### config.mk
export PLATFORM = ihp-sg13g2
export DESIGN_NAME = s5_resilient_map
export DESIGN_NICKNAME = d
export VERILOG_FILES = /design/src/rtl/s5_pkg.sv /design/src/rtl/nibble_byte_packer.sv /design/src/rtl/s5_resilient_map.sv
export SDC_FILE = /design/constraint.sdc
export NUM_CORES = 1
export LEC_CHECK = 0
export BUFFER_PORTS_ARGS = -buffer_cell sg13g2_buf_2
export CAP_MARGIN = 20
export CORE_AREA = 18 18 81 84
export DETAILED_ROUTE_END_ITERATION = 10
export DIE_AREA = 0 0 99 102
export PLACE_DENSITY_LB_ADDON = 0.3
export SLEW_MARGIN = 20
export SYNTH_ARGS = -nofsm -noshare
export SYNTH_HDL_FRONTEND = slang
export SYNTH_SLANG_ARGS = --single-unit
### constraint.sdc
create_clock -name CLK -period 0.8 [get_ports CLK]
set_input_delay 0.08 -clock CLK [delete_from_list [all_inputs] [get_ports CLK]]
set_output_delay 0.08 -clock CLK [all_outputs]
set_load 0.01 [all_outputs]
### src/rtl/s5_pkg.sv
// Shared constants and the 1-resilient [5,4,2] compression function for the
// TRNG post-processing stage.
package s5_pkg;

  localparam int S5_IN_W  = 5;
  localparam int S5_OUT_W = 4;
  localparam int BYTE_W   = 8;

  typedef enum logic {
    PH_LOW  = 1'b0,
    PH_HIGH = 1'b1
  } phase_e;

  // Each output bit mixes one data bit with the parity bit d[4], so no single
  // fixed input bit can bias any output value.
  function automatic logic [S5_OUT_W-1:0] s5_f(input logic [S5_IN_W-1:0] d);
    return d[S5_OUT_W-1:0] ^ {S5_OUT_W{d[S5_IN_W-1]}};
  endfunction

endpackage

### src/rtl/nibble_byte_packer.sv
// Packs successive nibbles into bytes, low nibble first; a reset discards any
// half-filled byte.
module nibble_byte_packer
  import s5_pkg::*;
(
  input  logic              CLK,
  input  logic              RST,
  input  logic              NIB_VALID,
  input  logic [S5_OUT_W-1:0] NIB_IN,
  output logic              BYTE_VALID,
  output logic [BYTE_W-1:0] BYTE_OUT
);

  phase_e              phase_q, phase_d;
  logic [S5_OUT_W-1:0] low_q, low_d;
  logic [BYTE_W-1:0]   byte_q, byte_d;
  logic                bvalid_q, bvalid_d;

  always_comb begin
    phase_d  = phase_q;
    low_d    = low_q;
    byte_d   = byte_q;
    bvalid_d = 1'b0;
    if (NIB_VALID) begin
      case (phase_q)
        PH_LOW: begin
          low_d   = NIB_IN;
          phase_d = PH_HIGH;
        end
        PH_HIGH: begin
          byte_d   = {NIB_IN, low_q};
          bvalid_d = 1'b1;
          phase_d  = PH_LOW;
        end
        default: phase_d = PH_LOW;
      endcase
    end
  end

  always_ff @(posedge CLK) begin
    if (RST) begin
      phase_q  <= PH_LOW;
      low_q    <= '0;
      byte_q   <= '0;
      bvalid_q <= 1'b0;
    end else begin
      phase_q  <= phase_d;
      low_q    <= low_d;
      byte_q   <= byte_d;
      bvalid_q <= bvalid_d;
    end
  end

  assign BYTE_VALID = bvalid_q;
  assign BYTE_OUT   = byte_q;

endmodule

### src/rtl/s5_resilient_map.sv
// TRNG post-processing: 5-bit raw sample -> registered 4-bit resilient nibble,
// plus byte packing of consecutive nibbles.
module s5_resilient_map
  import s5_pkg::*;
(
  input  logic                CLK,
  input  logic                RST,
  input  logic                IN_VALID,
  input  logic [S5_IN_W-1:0]  D_IN,
  output logic                OUT_VALID,
  output logic [S5_OUT_W-1:0] D_OUT,
  output logic                BYTE_VALID,
  output logic [BYTE_W-1:0]   BYTE_OUT
);

  // Valid-only handshake: a sample is taken on every edge with IN_VALID=1;
  // OUT_VALID/BYTE_VALID are single-cycle pulses and the consumer never stalls.
  logic [S5_OUT_W-1:0] nib_d;
  logic [S5_OUT_W-1:0] d_out_q;
  logic                out_valid_q;

  assign nib_d = s5_f(D_IN);

  always_ff @(posedge CLK) begin
    if (RST) begin
      d_out_q     <= '0;
      out_valid_q <= 1'b0;
    end else begin
      out_valid_q <= IN_VALID;
      if (IN_VALID) d_out_q <= nib_d;
    end
  end

  assign D_OUT     = d_out_q;
  assign OUT_VALID = out_valid_q;

  // Fed from the same combinational nibble so BYTE_VALID lines up with OUT_VALID.
  nibble_byte_packer u_packer (
    .CLK        (CLK),
    .RST        (RST),
    .NIB_VALID  (IN_VALID),
    .NIB_IN     (nib_d),
    .BYTE_VALID (BYTE_VALID),
    .BYTE_OUT   (BYTE_OUT)
  );

endmodule

### ihp-sg13g2_excerpts/config.mk
# From ihp-sg13g2/config.mk (excerpt)
# A value set with ?= is a default, which the design's own settings replace.
export DONT_USE_CELLS += \
sg13g2_lgcp_1 \
sg13g2_sighold \
sg13g2_slgcp_1 \
sg13g2_dfrbp_2
export IO_PLACER_V ?= Metal2
export IO_PLACER_H ?= Metal3
export MIN_ROUTING_LAYER    ?= Metal2
export MAX_ROUTING_LAYER    ?= Metal5
### ihp-sg13g2_excerpts/tech.lef
# From ihp-sg13g2/lef/sg13g2_tech.lef (excerpt)
LAYER Metal2
  TYPE ROUTING ;
  DIRECTION VERTICAL ;
  PITCH 0.48 ;
  WIDTH 0.20 ;
END Metal2
LAYER Metal3
  TYPE ROUTING ;
  DIRECTION HORIZONTAL ;
  PITCH 0.42 ;
  WIDTH 0.20 ;
END Metal3
LAYER Metal4
  TYPE ROUTING ;
  DIRECTION VERTICAL ;
  PITCH 0.48 ;
  WIDTH 0.20 ;
END Metal4
LAYER Metal5
  TYPE ROUTING ;
  DIRECTION HORIZONTAL ;
  PITCH 0.42 ;
  WIDTH 0.20 ;
END Metal5
# From ihp-sg13g2/lef/sg13g2_stdcell.lef (excerpt)
SITE CoreSite
  CLASS CORE ;
  SIZE 0.48 BY 3.78 ;
END CoreSite
### ihp-sg13g2_excerpts/setRC.tcl
# From ihp-sg13g2/setRC.tcl (excerpt)
# kohm/um and pF/um, for estimates until the routed wires are extracted.
set_layer_rc -layer Metal2 -resistance 2.53519E-03 -capacitance 1.69121E-04
set_layer_rc -layer Metal3 -resistance 1.54329E-03 -capacitance 1.82832E-04
set_layer_rc -layer Metal4 -resistance 6.31424E-04 -capacitance 1.66454E-04
set_layer_rc -layer Metal5 -resistance 6.84051E-04 -capacitance 8.57431E-05
set_wire_rc -signal -resistance 2.07259E-03 -capacitance 1.73072E-04
set_wire_rc -clock -resistance 2.48603E-03 -capacitance 1.44812E-04
### ihp-sg13g2_excerpts/cells.lib
/* Parts of the Liberty data used for synthesis and timing (excerpt, values as in the source). It
   holds, for a selection of cell families, the type with the most instances after synthesis (run
   1). Some cells of the worst setup path after layout (run 1) are included. Some of that path's
   arcs have their delay table, in full. Other cells, attributes and tables are omitted. */
/* ihp-sg13g2/lib/sg13g2_stdcell_typ_1p20V_25C.lib */
library (sg13g2_stdcell_typ_1p20V_25C) {
  delay_model : table_lookup;
  capacitive_load_unit (1,pf);
  leakage_power_unit : "1pW";
  time_unit : "1ns";
  voltage_unit : "1V";
  input_threshold_pct_fall : 50;
  input_threshold_pct_rise : 50;
  nom_temperature : 25;
  nom_voltage : 1.2;
  output_threshold_pct_fall : 50;
  output_threshold_pct_rise : 50;
  slew_lower_threshold_pct_fall : 20;
  slew_lower_threshold_pct_rise : 20;
  slew_upper_threshold_pct_fall : 80;
  slew_upper_threshold_pct_rise : 80;
  operating_conditions (sg13g2_stdcell_typ_1p20V_25C) {
    process : 1;
    temperature : 25;
    voltage : 1.2;
  }
  lu_table_template (TIMING_DELAY_7x7ds1) {
    variable_1 : input_net_transition;
    variable_2 : total_output_net_capacitance;
  }
  cell (sg13g2_a21oi_2) {
    area : 14.5152;
    pin (Y) {
      direction : "output";
      function : "!((A1*A2)+B1)";
      timing () {
        related_pin : "A2";
        timing_sense : negative_unate;
        timing_type : combinational;
        cell_fall (TIMING_DELAY_7x7ds1) {
          index_1 ("0.0186, 0.0966, 0.174, 0.3294, 0.6408, 1.263, 2.5074");
          index_2 ("0.001, 0.0468, 0.078, 0.1296, 0.216, 0.36, 0.6");
          values ( \
            "0.0407251, 0.137925, 0.202065, 0.307787, 0.48467, 0.778815, 1.269", \
            "0.0687005, 0.175312, 0.239961, 0.345859, 0.522582, 0.817359, 1.30722", \
            "0.0866366, 0.20758, 0.274904, 0.381935, 0.558917, 0.853367, 1.34405", \
            "0.11129, 0.26087, 0.336004, 0.449969, 0.630277, 0.925324, 1.41572", \
            "0.144108, 0.344108, 0.436008, 0.566609, 0.763178, 1.06845, 1.56157", \
            "0.187736, 0.467709, 0.587161, 0.751876, 0.984449, 1.32542, 1.84446", \
            "0.247789, 0.635837, 0.80511, 1.02643, 1.32488, 1.7403, 2.3329" \
          );
        }
      }
    }
    pin (A1) {
      direction : "input";
      capacitance : 0.00581304;
    }
    pin (A2) {
      direction : "input";
      capacitance : 0.00608028;
    }
    pin (B1) {
      direction : "input";
      capacitance : 0.00564011;
    }
  }
  cell (sg13g2_buf_1) {
    area : 7.2576;
    pin (X) {
      direction : "output";
      function : "A";
      timing () {
        related_pin : "A";
        timing_sense : positive_unate;
        timing_type : combinational;
        cell_fall (TIMING_DELAY_7x7ds1) {
          index_1 ("0.0186, 0.0966, 0.174, 0.3294, 0.6408, 1.263, 2.5074");
          index_2 ("0.001, 0.0234, 0.039, 0.0648, 0.108, 0.18, 0.3");
          values ( \
            "0.0526983, 0.107891, 0.142774, 0.200168, 0.296146, 0.455843, 0.722237", \
            "0.0854813, 0.142136, 0.177085, 0.234525, 0.330515, 0.491617, 0.756459", \
            "0.105421, 0.163464, 0.198522, 0.256115, 0.352066, 0.511884, 0.778005", \
            "0.132725, 0.194589, 0.229552, 0.287209, 0.383192, 0.54323, 0.809102", \
            "0.16867, 0.237272, 0.27227, 0.32979, 0.425438, 0.585066, 0.851331", \
            "0.212305, 0.292907, 0.329177, 0.387075, 0.482603, 0.641712, 0.908017", \
            "0.262584, 0.362418, 0.402889, 0.463657, 0.559591, 0.719389, 0.985341" \
          );
        }
      }
    }
    pin (A) {
      direction : "input";
      capacitance : 0.00226339;
    }
  }
  cell (sg13g2_dfrbpq_1) {
    area : 48.9888;
    cell_leakage_power : 510.516;
    pin (Q) {
      direction : "output";
      function : "IQ";
    }
    pin (CLK) {
      direction : "input";
      capacitance : 0.00276968;
    }
    pin (D) {
      direction : "input";
      capacitance : 0.00141962;
    }
    pin (RESET_B) {
      direction : "input";
      capacitance : 0.00508666;
    }
    ff (IQ,IQN) {
      clear : "RESET_B'";
      clocked_on : "CLK";
      next_state : "D";
    }
  }
  cell (sg13g2_nand2_1) {
    area : 7.2576;
    pin (Y) {
      direction : "output";
      function : "!(A*B)";
      timing () {
        related_pin : "B";
        timing_sense : negative_unate;
        timing_type : combinational;
        cell_rise (TIMING_DELAY_7x7ds1) {
          index_1 ("0.0186, 0.0966, 0.174, 0.3294, 0.6408, 1.263, 2.5074");
          index_2 ("0.001, 0.0234, 0.039, 0.0648, 0.108, 0.18, 0.3");
          values ( \
            "0.0264791, 0.090237, 0.133536, 0.204924, 0.324401, 0.523744, 0.855106", \
            "0.0522366, 0.133473, 0.178013, 0.249646, 0.36911, 0.568743, 0.899858", \
            "0.0659379, 0.1681, 0.217453, 0.29175, 0.411651, 0.610547, 0.942475", \
            "0.0840519, 0.222351, 0.284003, 0.369849, 0.497313, 0.699015, 1.03054", \
            "0.106256, 0.301444, 0.384298, 0.495999, 0.649235, 0.869541, 1.20945", \
            "0.131124, 0.403961, 0.522651, 0.673976, 0.877915, 1.15026, 1.53505", \
            "0.154918, 0.530652, 0.699457, 0.919187, 1.20134, 1.57142, 2.06205" \
          );
        }
      }
    }
    pin (A) {
      direction : "input";
      capacitance : 0.00288593;
    }
    pin (B) {
      direction : "input";
      capacitance : 0.00297812;
    }
  }
  cell (sg13g2_nand2_2) {
    area : 10.8864;
    cell_leakage_power : 160.595;
    pin (Y) {
      direction : "output";
      function : "!(A*B)";
    }
    pin (A) {
      direction : "input";
      capacitance : 0.00559162;
    }
    pin (B) {
      direction : "input";
      capacitance : 0.00571313;
    }
  }
  cell (sg13g2_nor2_1) {
    area : 7.2576;
    cell_leakage_power : 82.9235;
    pin (Y) {
      direction : "output";
      function : "!(A+B)";
    }
    pin (A) {
      direction : "input";
      capacitance : 0.00304068;
    }
    pin (B) {
      direction : "input";
      capacitance : 0.00291906;
    }
  }
}
; ---- The excerpt's cells in the synthesized netlist (run 1)
[synth_cell_usage]
columns = cell_type, count, total_area_um2
row1 = nor2_1, 21, 152.4
row2 = dfrbpq_1, 19, 930.8
row3 = nand2_2, 5, 54.4
row4 = a21oi_2, 4, 58.1
row5 = nand2_1, 4, 29.0
row6 = types not in the excerpt (10), 31, 404.6
row7 = total, 84, 1629.3

; ---- Cell delays on the worst setup path of the routed design (run 1)
; Loads are pin plus wire capacitance. Wire resistance can move a delay away from a plain table lookup.
[layout_path_start]
path_type = reg2reg
launch_clk_at_ns = 0.1921
[layout_path_arcs]
columns = cell_type, arc, edges, wire_delay_in_ns, input_transition_ns, fanout, output_load_pF, arc_delay_ns, out_arrival_ns
row1 = dfrbpq_1, CLK to Q, rise to rise, 0.0000, 0.0616, 5, 0.0208, 0.2350, 0.4270
row2 = nand2_2, B to Y, rise to fall, 0.0001, 0.0918, 5, 0.0192, 0.1003, 0.5274
row3 = buf_1, A to X, fall to fall, 0.0000, 0.0741, 5, 0.0205, 0.1246, 0.6520
row4 = nand2_1, B to Y, fall to rise, 0.0004, 0.0721, 1, 0.0072, 0.0652, 0.7176
row5 = a21oi_2, A2 to Y, rise to fall, 0.0001, 0.0506, 1, 0.0018, 0.0540, 0.7717
[layout_capture]
arrival_time_ns = 0.7717
t_required_ns = 0.8769
path_slack_ns = 0.1051

==> impl_metrics.py, run 1 <==
metrics = {
    "cts": {
        "cts_htree_levels": 2,
        "cts_buffer_depth": 2,
        "cts_resized": 0,
        "hold_buffers": 0,
        "clk_pin_slew_ns": 0.06,
        "cts_tree": "built",
        "clk-insertion-delay-late_ns": 0.19,
        "ctsRootBufferMaster": "buf_2",
        "cts.sink_count": 19,
        "cts_buffers": 5,
        "cts_setup_buffers": 0,
    },
    "synth": {
        "synth_comb_area_leader": "simple AND/OR/NAND/NOR gates",
        "synth-seq-cells": 19,
        "netlist.area_leader.share": 0.571,
        "syn_area_sq_um": 1630,
        "yosys-mux-area-fraction": 0,
        "synthSimpleGateAreaFrac": 0.278,
        "synth-compound-area-share": 0.0635,
        "ys_warn_count": 1,
        "synthXorXnorAreaFrac": 0.0356,
        "synth_area_per_cell_sq_um": 19.4,
        "synth_area_leaders": "dfrbpq_1 57%, nor2_1 9.4%, nor3_2 8.0%",
        "synth_top_area_cell": "dfrbpq_1",
        "netlist_instances": 84,
        "synth_cell_types": 15,
        "seq_area_frac_synth": 0.571,
    },
    "detailed_routing": {
        "drt_pre_antenna_iters": 2,
        "drt_iter0_drc": 12,
        "viasPerCell": 4.84,
        "drc_errors": 0,
        "routed_wl_um": 2580,
        "vias": 624,
        "wl_per_cell_um": 20.0,
        "ant_nets": 0,
    },
    "floorplanning": {
        "die_w_um": 99,
        "ios": 22,
        "rows": 17,
        "core_area_sq_um": 4010,
        "start_util": 0.406,
        "die_h_um": 102,
        "design.die.area_sq_um": 10100,
        "taps": 0,
    },
    "sta": {
        "max_clock_freq_mhz": 1440,
        "layout_min_cycle_time_ns": 0.695,
        "maxSlewHeadroom": 0.924,
        "drv_fanout": 0,
        "timing.final.crit_share": 0.869,
        "hold_violations": 0,
        "setup_tns_ns": 0,
        "holdWs_ns": 0.0375,
        "rsz0062_at_grt": "false",
        "finalSetupViolCount": 0,
        "slew_viol_final": 0,
        "tightestPinTransition_ns": 0.190,
        "fin_skew_ns": 0.00724,
    },
    "power": {
        "finalPower_mw": 1.86,
        "p_per_area_nw_per_um2": 948,
        "leakagePower_nw": 135,
        "vdd.ir_drop.worst_v": 0.00679,
    },
    "worst_setup_path": {
        "regToRegStartpoint": "u_packer.phase_q",
        "required_ns": 0.88,
        "crit_path_max_fanout": 5,
        "worstReg2RegEnd": "u_packer.BYTE_OUT[1]",
        "cp_data_arrival_time_ns": 0.77,
        "start_kind": "register",
        "worstSetupEndpointType": "register",
        "crit_type": "reg2reg",
        "r2r_slack_ns": 0.11,
        "r2r_cells": 4,
    },
    "global_routing": {
        "antenna_found_initial": 0,
        "grtUsageTotal": 0.0412,
        "grt_pass1_wl_um": 4330,
        "first_global_vias": 695,
        "grt_max_degree": 9,
        "overflow": 0,
    },
    "outcome": {
        "status": "complete, no violations",
    },
    "final_layout": {
        "insertedDiodeCount": 0,
        "fin_nets": 138,
        "multi_input_area_sq_um": 617,
        "drive_above_1_share": 0.364,
        "final_common_cell": "buf_2",
        "layout_common_cells": "28 x buf_2, 21 x nor2_1, 19 x dfrbpq_1, 19 x tiehi, 8 x nor3_2",
        "seq_area_sq_um": 931,
        "nFillCells": 243,
        "area_growth_pct": 20.3,
    },
    "place": {
        "place.gp.congestion": 0.519,
        "hpwl_um": 2140,
        "io_buffers": 21,
    },
    "worst_hold_path": {
        "whs_path_depth": 2,
        "hp-class": "in2reg",
        "hp-start": "RST",
        "hold_end": "OUT_VALID",
    },
    "job": {
        "cap_violations": 0,
    },
}
[flip-flops by register name, indices dropped and copies added, names as in the netlist]
| name | flops |
|---|---|
| u_packer.BYTE_VALID | 1 |
| OUT_VALID | 1 |
| u_packer.BYTE_OUT | 8 |
| u_packer.low_q | 4 |
| D_OUT | 4 |
| u_packer.phase_q | 1 |
[Yosys cell counts]
cell type / n
dfrbpq_1: 19
nand2_2: 5
nand2b_2: 1
nor2_1: 21
nor2b_1: 6
xor2_1: 4
nand2b_1: 1
tiehi: 1
nand2_1: 4
a21oi_2: 4
nor3_2: 8
a21oi_1: 5
buf_8: 2
and2_1: 1
buf_4: 2
[kinds of logic after synthesis]
kind of cell / after synthesis
other: 1
AND/OR/NAND/NOR: 47
buffers and inverters: 4
flip-flops: 19
AO/OA/AOI/OAI: 9
XOR/XNOR: 4
[report_power, final]
group          switching [mW]  total (mW)  internal (mW)
logic                  0.0975       0.169         0.0710
clock network           0.203       0.331          0.128
registers              0.0181        1.36           1.34
[layout make-up]
class,instances,area share
multi-input combinational,60,0.315
sequential,19,0.475
clock inverter,1,0.00278
timing repair buffer,25,0.114
tie,19,0.0704
clock buffer,5,0.0231
[worst max-delay path: stages, from the launching register on]
cell	delay (ns)
dfrbpq_1	0.23
nand2_2	0.10
buf_1	0.12
nand2_1	0.07
a21oi_2	0.05
[per-layer routing]
| layer | up-vias | part of all wire | global-route usage | routed length [um] |
|---|---|---|---|---|
| Metal4 | 0 | 0 | 0 | 0 |
| Metal5 | - | 0 | 0 | 0 |
| Metal2 | 269 | 0.54 | 0.101 | 1390 |
| Metal3 | 0 | 0.46 | 0.0669 | 1180 |
| Metal1 | 355 | - | - | - |
[worst max path at each step]
stage,start,endpoint,slack (ns),cells after the start
after floorplan,u_packer.phase_q,u_packer.BYTE_OUT[0],0.19,4
after global placement,u_packer.phase_q,u_packer.BYTE_OUT[6],0.10,3
after detailed placement,u_packer.phase_q,u_packer.BYTE_OUT[6],0.08,3
after CTS,u_packer.phase_q,u_packer.BYTE_OUT[6],0.06,3
after global routing,u_packer.phase_q,u_packer.BYTE_OUT[2],0.04,4
final,u_packer.phase_q,u_packer.BYTE_OUT[1],0.11,4
[through the flow]
step           cells  cell area [sq um]  utilization  setup slack [ns]
5_1_grt          129               1960        0.489            0.0368
3_3_place_gp     123               1910        0.476             0.104
4_1_cts          129               1960        0.488            0.0570
3_5_place_dp     123               1910        0.476            0.0820
2_1_floorplan    102               1760            -             0.185
6_report         129               1960        0.489             0.105
No activity file was read; power rests on OpenSTA's default activity.
==> run 2, diff against run 1 <==
Settings changed: REMOVE_ABC_BUFFERS set to 1.
==> run 2 against run 1 <==
Against the previous run:
- critical path depth stayed put
- clock power hardly changed
- clock skew is 0.0027 ns lower
- non-clock buffer count is 1 higher
- total power hardly changed
- die area stayed put
- critical endpoint is now u_packer.BYTE_OUT[2]
==> impl_metrics.py, run 2 (synthesis gave the netlist of run 1 again) <==
metrics = {
    "final_layout": {
        "area_growth_pct": 21.0,
        "final_common_cell": "buf_2",
        "layout_common_cells": "27 x buf_2, 21 x nor2_1, 19 x dfrbpq_1, 19 x tiehi, 8 x nor3_2",
        "layout.cells.non_filler": 130,
        "fin_nets": 139,
        "finalInstanceArea_sq_um": 1970,
        "insertedDiodeCount": 0,
        "largest_reg_flops": 8,
        "drive_above_1_share": 0.362,
    },
    "worst_setup_path": {
        "required_ns": 0.88,
        "crit_path_max_fanout": 5,
        "cpPeakStageDelay_ns": 0.22,
        "worst_path_max_delay_cell": "dfrbpq_1",
        "regToRegStartpoint": "u_packer.phase_q",
        "crit_path_cell_trace": "nand2_2 > buf_1 > nand2_1 > a21oi_2",
        "r2r_slack_ns": 0.11,
        "r2r_cells": 4,
        "start_kind": "register",
        "worstSetupEndpointType": "register",
        "crit_type": "reg2reg",
        "worstReg2RegEnd": "u_packer.BYTE_OUT[2]",
        "cp_data_arrival_time_ns": 0.77,
    },
    "sta": {
        "fin_skew_ns": 0.00459,
        "hold_violations": 0,
        "slew_viol_final": 0,
        "max_clock_freq_mhz": 1440,
        "drv_fanout": 0,
        "finalSetupViolCount": 0,
        "setup_tns_ns": 0,
        "timing.final.crit_share": 0.865,
        "rsz0062_at_grt": "false",
        "tightestPinTransition_ns": 0.172,
        "holdWs_ns": 0.0648,
        "layout_min_cycle_time_ns": 0.692,
        "maxSlewHeadroom": 0.931,
    },
    "detailed_routing": {
        "wl_per_cell_um": 18.7,
        "ant_nets": 0,
        "vias": 614,
        "routed_wl_um": 2430,
        "drc_errors": 0,
        "drt_iter0_drc": 36,
        "drt_pre_antenna_iters": 3,
        "viasPerCell": 4.72,
    },
    "worst_hold_path": {
        "whs_path_depth": 2,
        "hp-class": "in2reg",
        "hp-start": "RST",
        "hold_end": "OUT_VALID",
    },
    "global_routing": {
        "overflow": 0,
        "antenna_found_initial": 0,
        "grt_pass1_wl_um": 3990,
        "grtUsageTotal": 0.0385,
        "first_global_vias": 672,
        "grt_max_degree": 9,
    },
    "job": {
        "cap_violations": 0,
    },
    "power": {
        "vdd.ir_drop.worst_v": 0.00544,
        "leakagePower_nw": 135,
        "p_per_area_nw_per_um2": 941,
    },
    "cts": {
        "cts.sink_count": 19,
        "cts_buffer_depth": 2,
        "clk_pin_slew_ns": 0.05,
        "cts_htree_levels": 2,
        "ctsRootBufferMaster": "buf_2",
        "clk-insertion-delay-late_ns": 0.20,
        "cts_buffers": 5,
        "hold_buffers": 0,
        "cts_tree": "built",
    },
    "floorplanning": {
        "design.die.area_sq_um": 10100,
        "die_h_um": 102,
        "ios": 22,
        "die_w_um": 99,
        "start_util": 0.406,
        "taps": 0,
        "rows": 17,
        "core_area_sq_um": 4010,
    },
    "place": {
        "hpwl_um": 1920,
        "placed_cell_area_sq_um": 1920,
        "io_buffers": 21,
        "place_inst": 124,
        "place.gp.congestion": 0.538,
    },
    "outcome": {
        "status": "complete, no violations",
    },
}
[run 2: routing by layer]
layer   part of all wire  vias up  wire [um]  track usage
Metal3              0.48        0       1180       0.0661
Metal2              0.52      256       1260       0.0898
Metal4                 0        0          0            0
Metal1                 -      358          -            -
Metal5                 0        -          0            0
[run 2: how the worst max path moves through the flow]
stage / startpoint / to / slack [ns] / cells after the start
after global placement: u_packer.phase_q / u_packer.BYTE_OUT[6] / 0.10 / 3
after global routing: u_packer.phase_q / u_packer.BYTE_OUT[2] / 0.05 / 4
final: u_packer.phase_q / u_packer.BYTE_OUT[2] / 0.11 / 4
after CTS: u_packer.phase_q / u_packer.BYTE_OUT[5] / 0.06 / 3
after floorplan: u_packer.phase_q / u_packer.BYTE_OUT[0] / 0.15 / 3
after detailed placement: u_packer.phase_q / u_packer.BYTE_OUT[5] / 0.08 / 3
[run 2: metrics by stage]
step | setup slack, ns | total power [mW] | utilization
2_1_floorplan | 0.154 | 1.47 | -
3_3_place_gp | 0.100 | 1.55 | 0.479
3_5_place_dp | 0.0787 | 1.55 | 0.479
4_1_cts | 0.0568 | 1.87 | 0.491
5_1_grt | 0.0514 | 1.94 | 0.492
6_report | 0.108 | 1.86 | 0.492
[run 2: worst max-delay path: cells and delay by family, from the launching register on]
kind                   cells  cell delay, ns
DFF                        1            0.22
AOI/OAI and AO/OA          1            0.07
and+or+nand+nor            2            0.16
buffers and inverters      1            0.13
[run 2: final cells by class]
class | count | area, sq um
Multi-Input combinational cell | 60 | 617
Tie cell | 19 | 138
Clock inverter | 1 | 5.44
Fill cell | 239 | 2040
Sequential cell | 19 | 931
Clock buffer | 5 | 45.4
Timing Repair Buffer | 26 | 236
[run 2: report_power, final]
group	internal [mW]	switching [mW]	total, mW
combinational	0.0728	0.0960	0.169
clock	0.128	0.201	0.329
sequential	1.34	0.0177	1.36
total	1.54	0.315	1.86
[run 2: timing repair]
action,in CTS,in global routing
endpoints found under the hold margin,0,0
setup endpoints to repair,0,2
gates resized for setup,0,1
setup buffers,0,0
==> run 3, diff against run 2 <==
Settings changed: SETUP_SLACK_MARGIN set to 0.15.
==> run 3 against run 2 <==
Against the previous run:
- first-iteration DRC count down 5.6%
- cell count unchanged
- sequential cell count unchanged
- total power up 0.42%
- hold slack better by 0.0015 ns
- die area unchanged
- global-route usage unchanged
- sequential power about the same
- setup slack better by 0.045 ns
- core utilization up 0.63 points
- register-to-register slack better by 0.04 ns
- via count down 1.1%
- critical path type unchanged
- largest power group unchanged
- highest routed layer unchanged
==> impl_metrics.py, run 3 (synthesis gave the netlist of run 1 again) <==
metrics = {
    "sta": {
        "hold_violations": 0,
        "max_clock_freq_mhz": 1540,
        "rsz0062_at_grt": "true",
        "maxSlewHeadroom": 0.931,
        "timing.final.crit_share": 0.809,
        "slew_viol_final": 0,
        "tightestPinTransition_ns": 0.172,
        "setup_tns_ns": 0,
        "drv_fanout": 0,
        "finalSetupViolCount": 0,
        "fin_skew_ns": 0.00459,
        "layout_min_cycle_time_ns": 0.647,
    },
    "floorplanning": {
        "core_area_sq_um": 4010,
        "rows": 17,
        "ios": 22,
        "die_w_um": 99,
        "design.die.area_sq_um": 10100,
        "start_util": 0.406,
        "taps": 0,
        "die_h_um": 102,
    },
    "worst_setup_path": {
        "r2r_cells": 3,
        "critPathLaunch": "u_packer.phase_q",
        "worst_path_max_delay_cell": "dfrbpq_2",
        "cpPeakStageDelay_ns": 0.21,
        "regToRegStartpoint": "u_packer.phase_q",
        "worstSetupEndpointType": "register",
        "crit_path_max_fanout": 8,
        "crit_path_cell_trace": "and2_2 > nor2_1 > nor3_2",
        "cp_data_arrival_time_ns": 0.72,
        "start_kind": "register",
        "required_ns": 0.87,
        "crit_type": "reg2reg",
    },
    "place": {
        "io_buffers": 21,
        "hpwl_um": 1920,
        "placed_cell_area_sq_um": 1920,
        "place.gp.congestion": 0.538,
    },
    "cts": {
        "cts.sink_count": 19,
        "cts_tree": "built",
        "hold_buffers": 0,
        "ctsRootBufferMaster": "buf_2",
        "clk-insertion-delay-late_ns": 0.20,
        "clk_pin_slew_ns": 0.05,
        "cts_htree_levels": 2,
        "cts_buffer_depth": 2,
        "cts_setup_buffers": 0,
        "cts_buffers": 5,
    },
    "global_routing": {
        "grtUsageTotal": 0.0385,
        "overflow": 0,
        "grt_max_degree": 9,
        "antenna_found_initial": 0,
        "first_global_vias": 671,
        "grt_pass1_wl_um": 4000,
    },
    "detailed_routing": {
        "drt_iter0_drc": 34,
        "vias": 607,
        "drc_errors": 0,
        "wl_per_cell_um": 18.8,
        "routed_wl_um": 2450,
        "ant_nets": 0,
        "viasPerCell": 4.67,
        "drt_pre_antenna_iters": 3,
    },
    "final_layout": {
        "layout_common_cells": "27 x buf_2, 19 x tiehi, 19 x nor2_1",
        "final_common_cell": "buf_2",
        "drive_above_1_share": 0.392,
        "finalInstanceArea_sq_um": 2000,
        "post-route-util": 0.498,
        "largest_reg_flops": 8,
        "insertedDiodeCount": 0,
        "area_growth_pct": 22.6,
        "fin_nets": 139,
    },
    "power": {
        "p_per_area_nw_per_um2": 933,
        "leakagePower_nw": 134,
        "finalPower_mw": 1.86,
        "vdd.ir_drop.worst_v": 0.00794,
    },
    "worst_hold_path": {
        "hp-class": "in2reg",
        "hp-start": "RST",
        "whs_path_depth": 2,
    },
    "job": {
        "cap_violations": 0,
    },
    "outcome": {
        "status": "complete, no violations",
    },
}
## run 3: cell count changes in the layout (fill, tap and decap cells not counted)
cell | previous run | this run
nor2_1 | 21 | 19
nor2_2 | 0 | 2
buf_1 | 3 | 2
buf_8 | 0 | 1
dfrbpq_1 | 19 | 18
dfrbpq_2 | 0 | 1
## run 3: per-layer routing
| metal | wire length (um) | GRT usage |
|---|---|---|
| Metal5 | 0 | 0 |
| Metal4 | 0 | 0 |
| Metal3 | 1170 | 0.0661 |
| Metal2 | 1280 | 0.0898 |
## run 3: power by group
| group | switching [mW] | internal, mW |
|---|---|---|
| combinational | 0.0969 | 0.0774 |
| sequential | 0.0184 | 1.34 |
| clock | 0.202 | 0.128 |
| total | 0.317 | 1.55 |
## run 3: worst paths after layout
check	end	slack, ns
setup reg to reg	u_packer.BYTE_OUT[7]	0.15
hold reg to reg	u_packer.BYTE_OUT[3]	0.30
setup / recovery	u_packer.BYTE_OUT[7]	0.15
hold / removal	OUT_VALID	0.07
## run 3: stage by stage
stage / hold WS [ns] / std cells / setup slack (ns)
final: 0.0663 / 130 / 0.153
after global routing: 0.0549 / 130 / 0.109
after CTS: 0.0638 / 130 / 0.151
after detailed placement: 0.276 / 124 / 0.0787
after global placement: 0.275 / 124 / 0.100
after floorplan: 0.130 / 98 / 0.154
## run 3: critical path: cells and delay by family, from the launching register on
family | cells | cell delay [ns]
simple gates | 3 | 0.31
flops | 1 | 0.21
## run 3: final cells by class
class                      instances  area [sq um]
timing repair buffer              26           252
sequential                        19           933
clock buffer                       5          45.4
tie                               19           138
fill                             240          2010
clock inverter                     1          5.44
multi-input combinational         60           624
## run 3: what timing repair did
item,CTS,global route
setup endpoints to repair,8,12
pin swaps,1,4
resized for setup,3,3
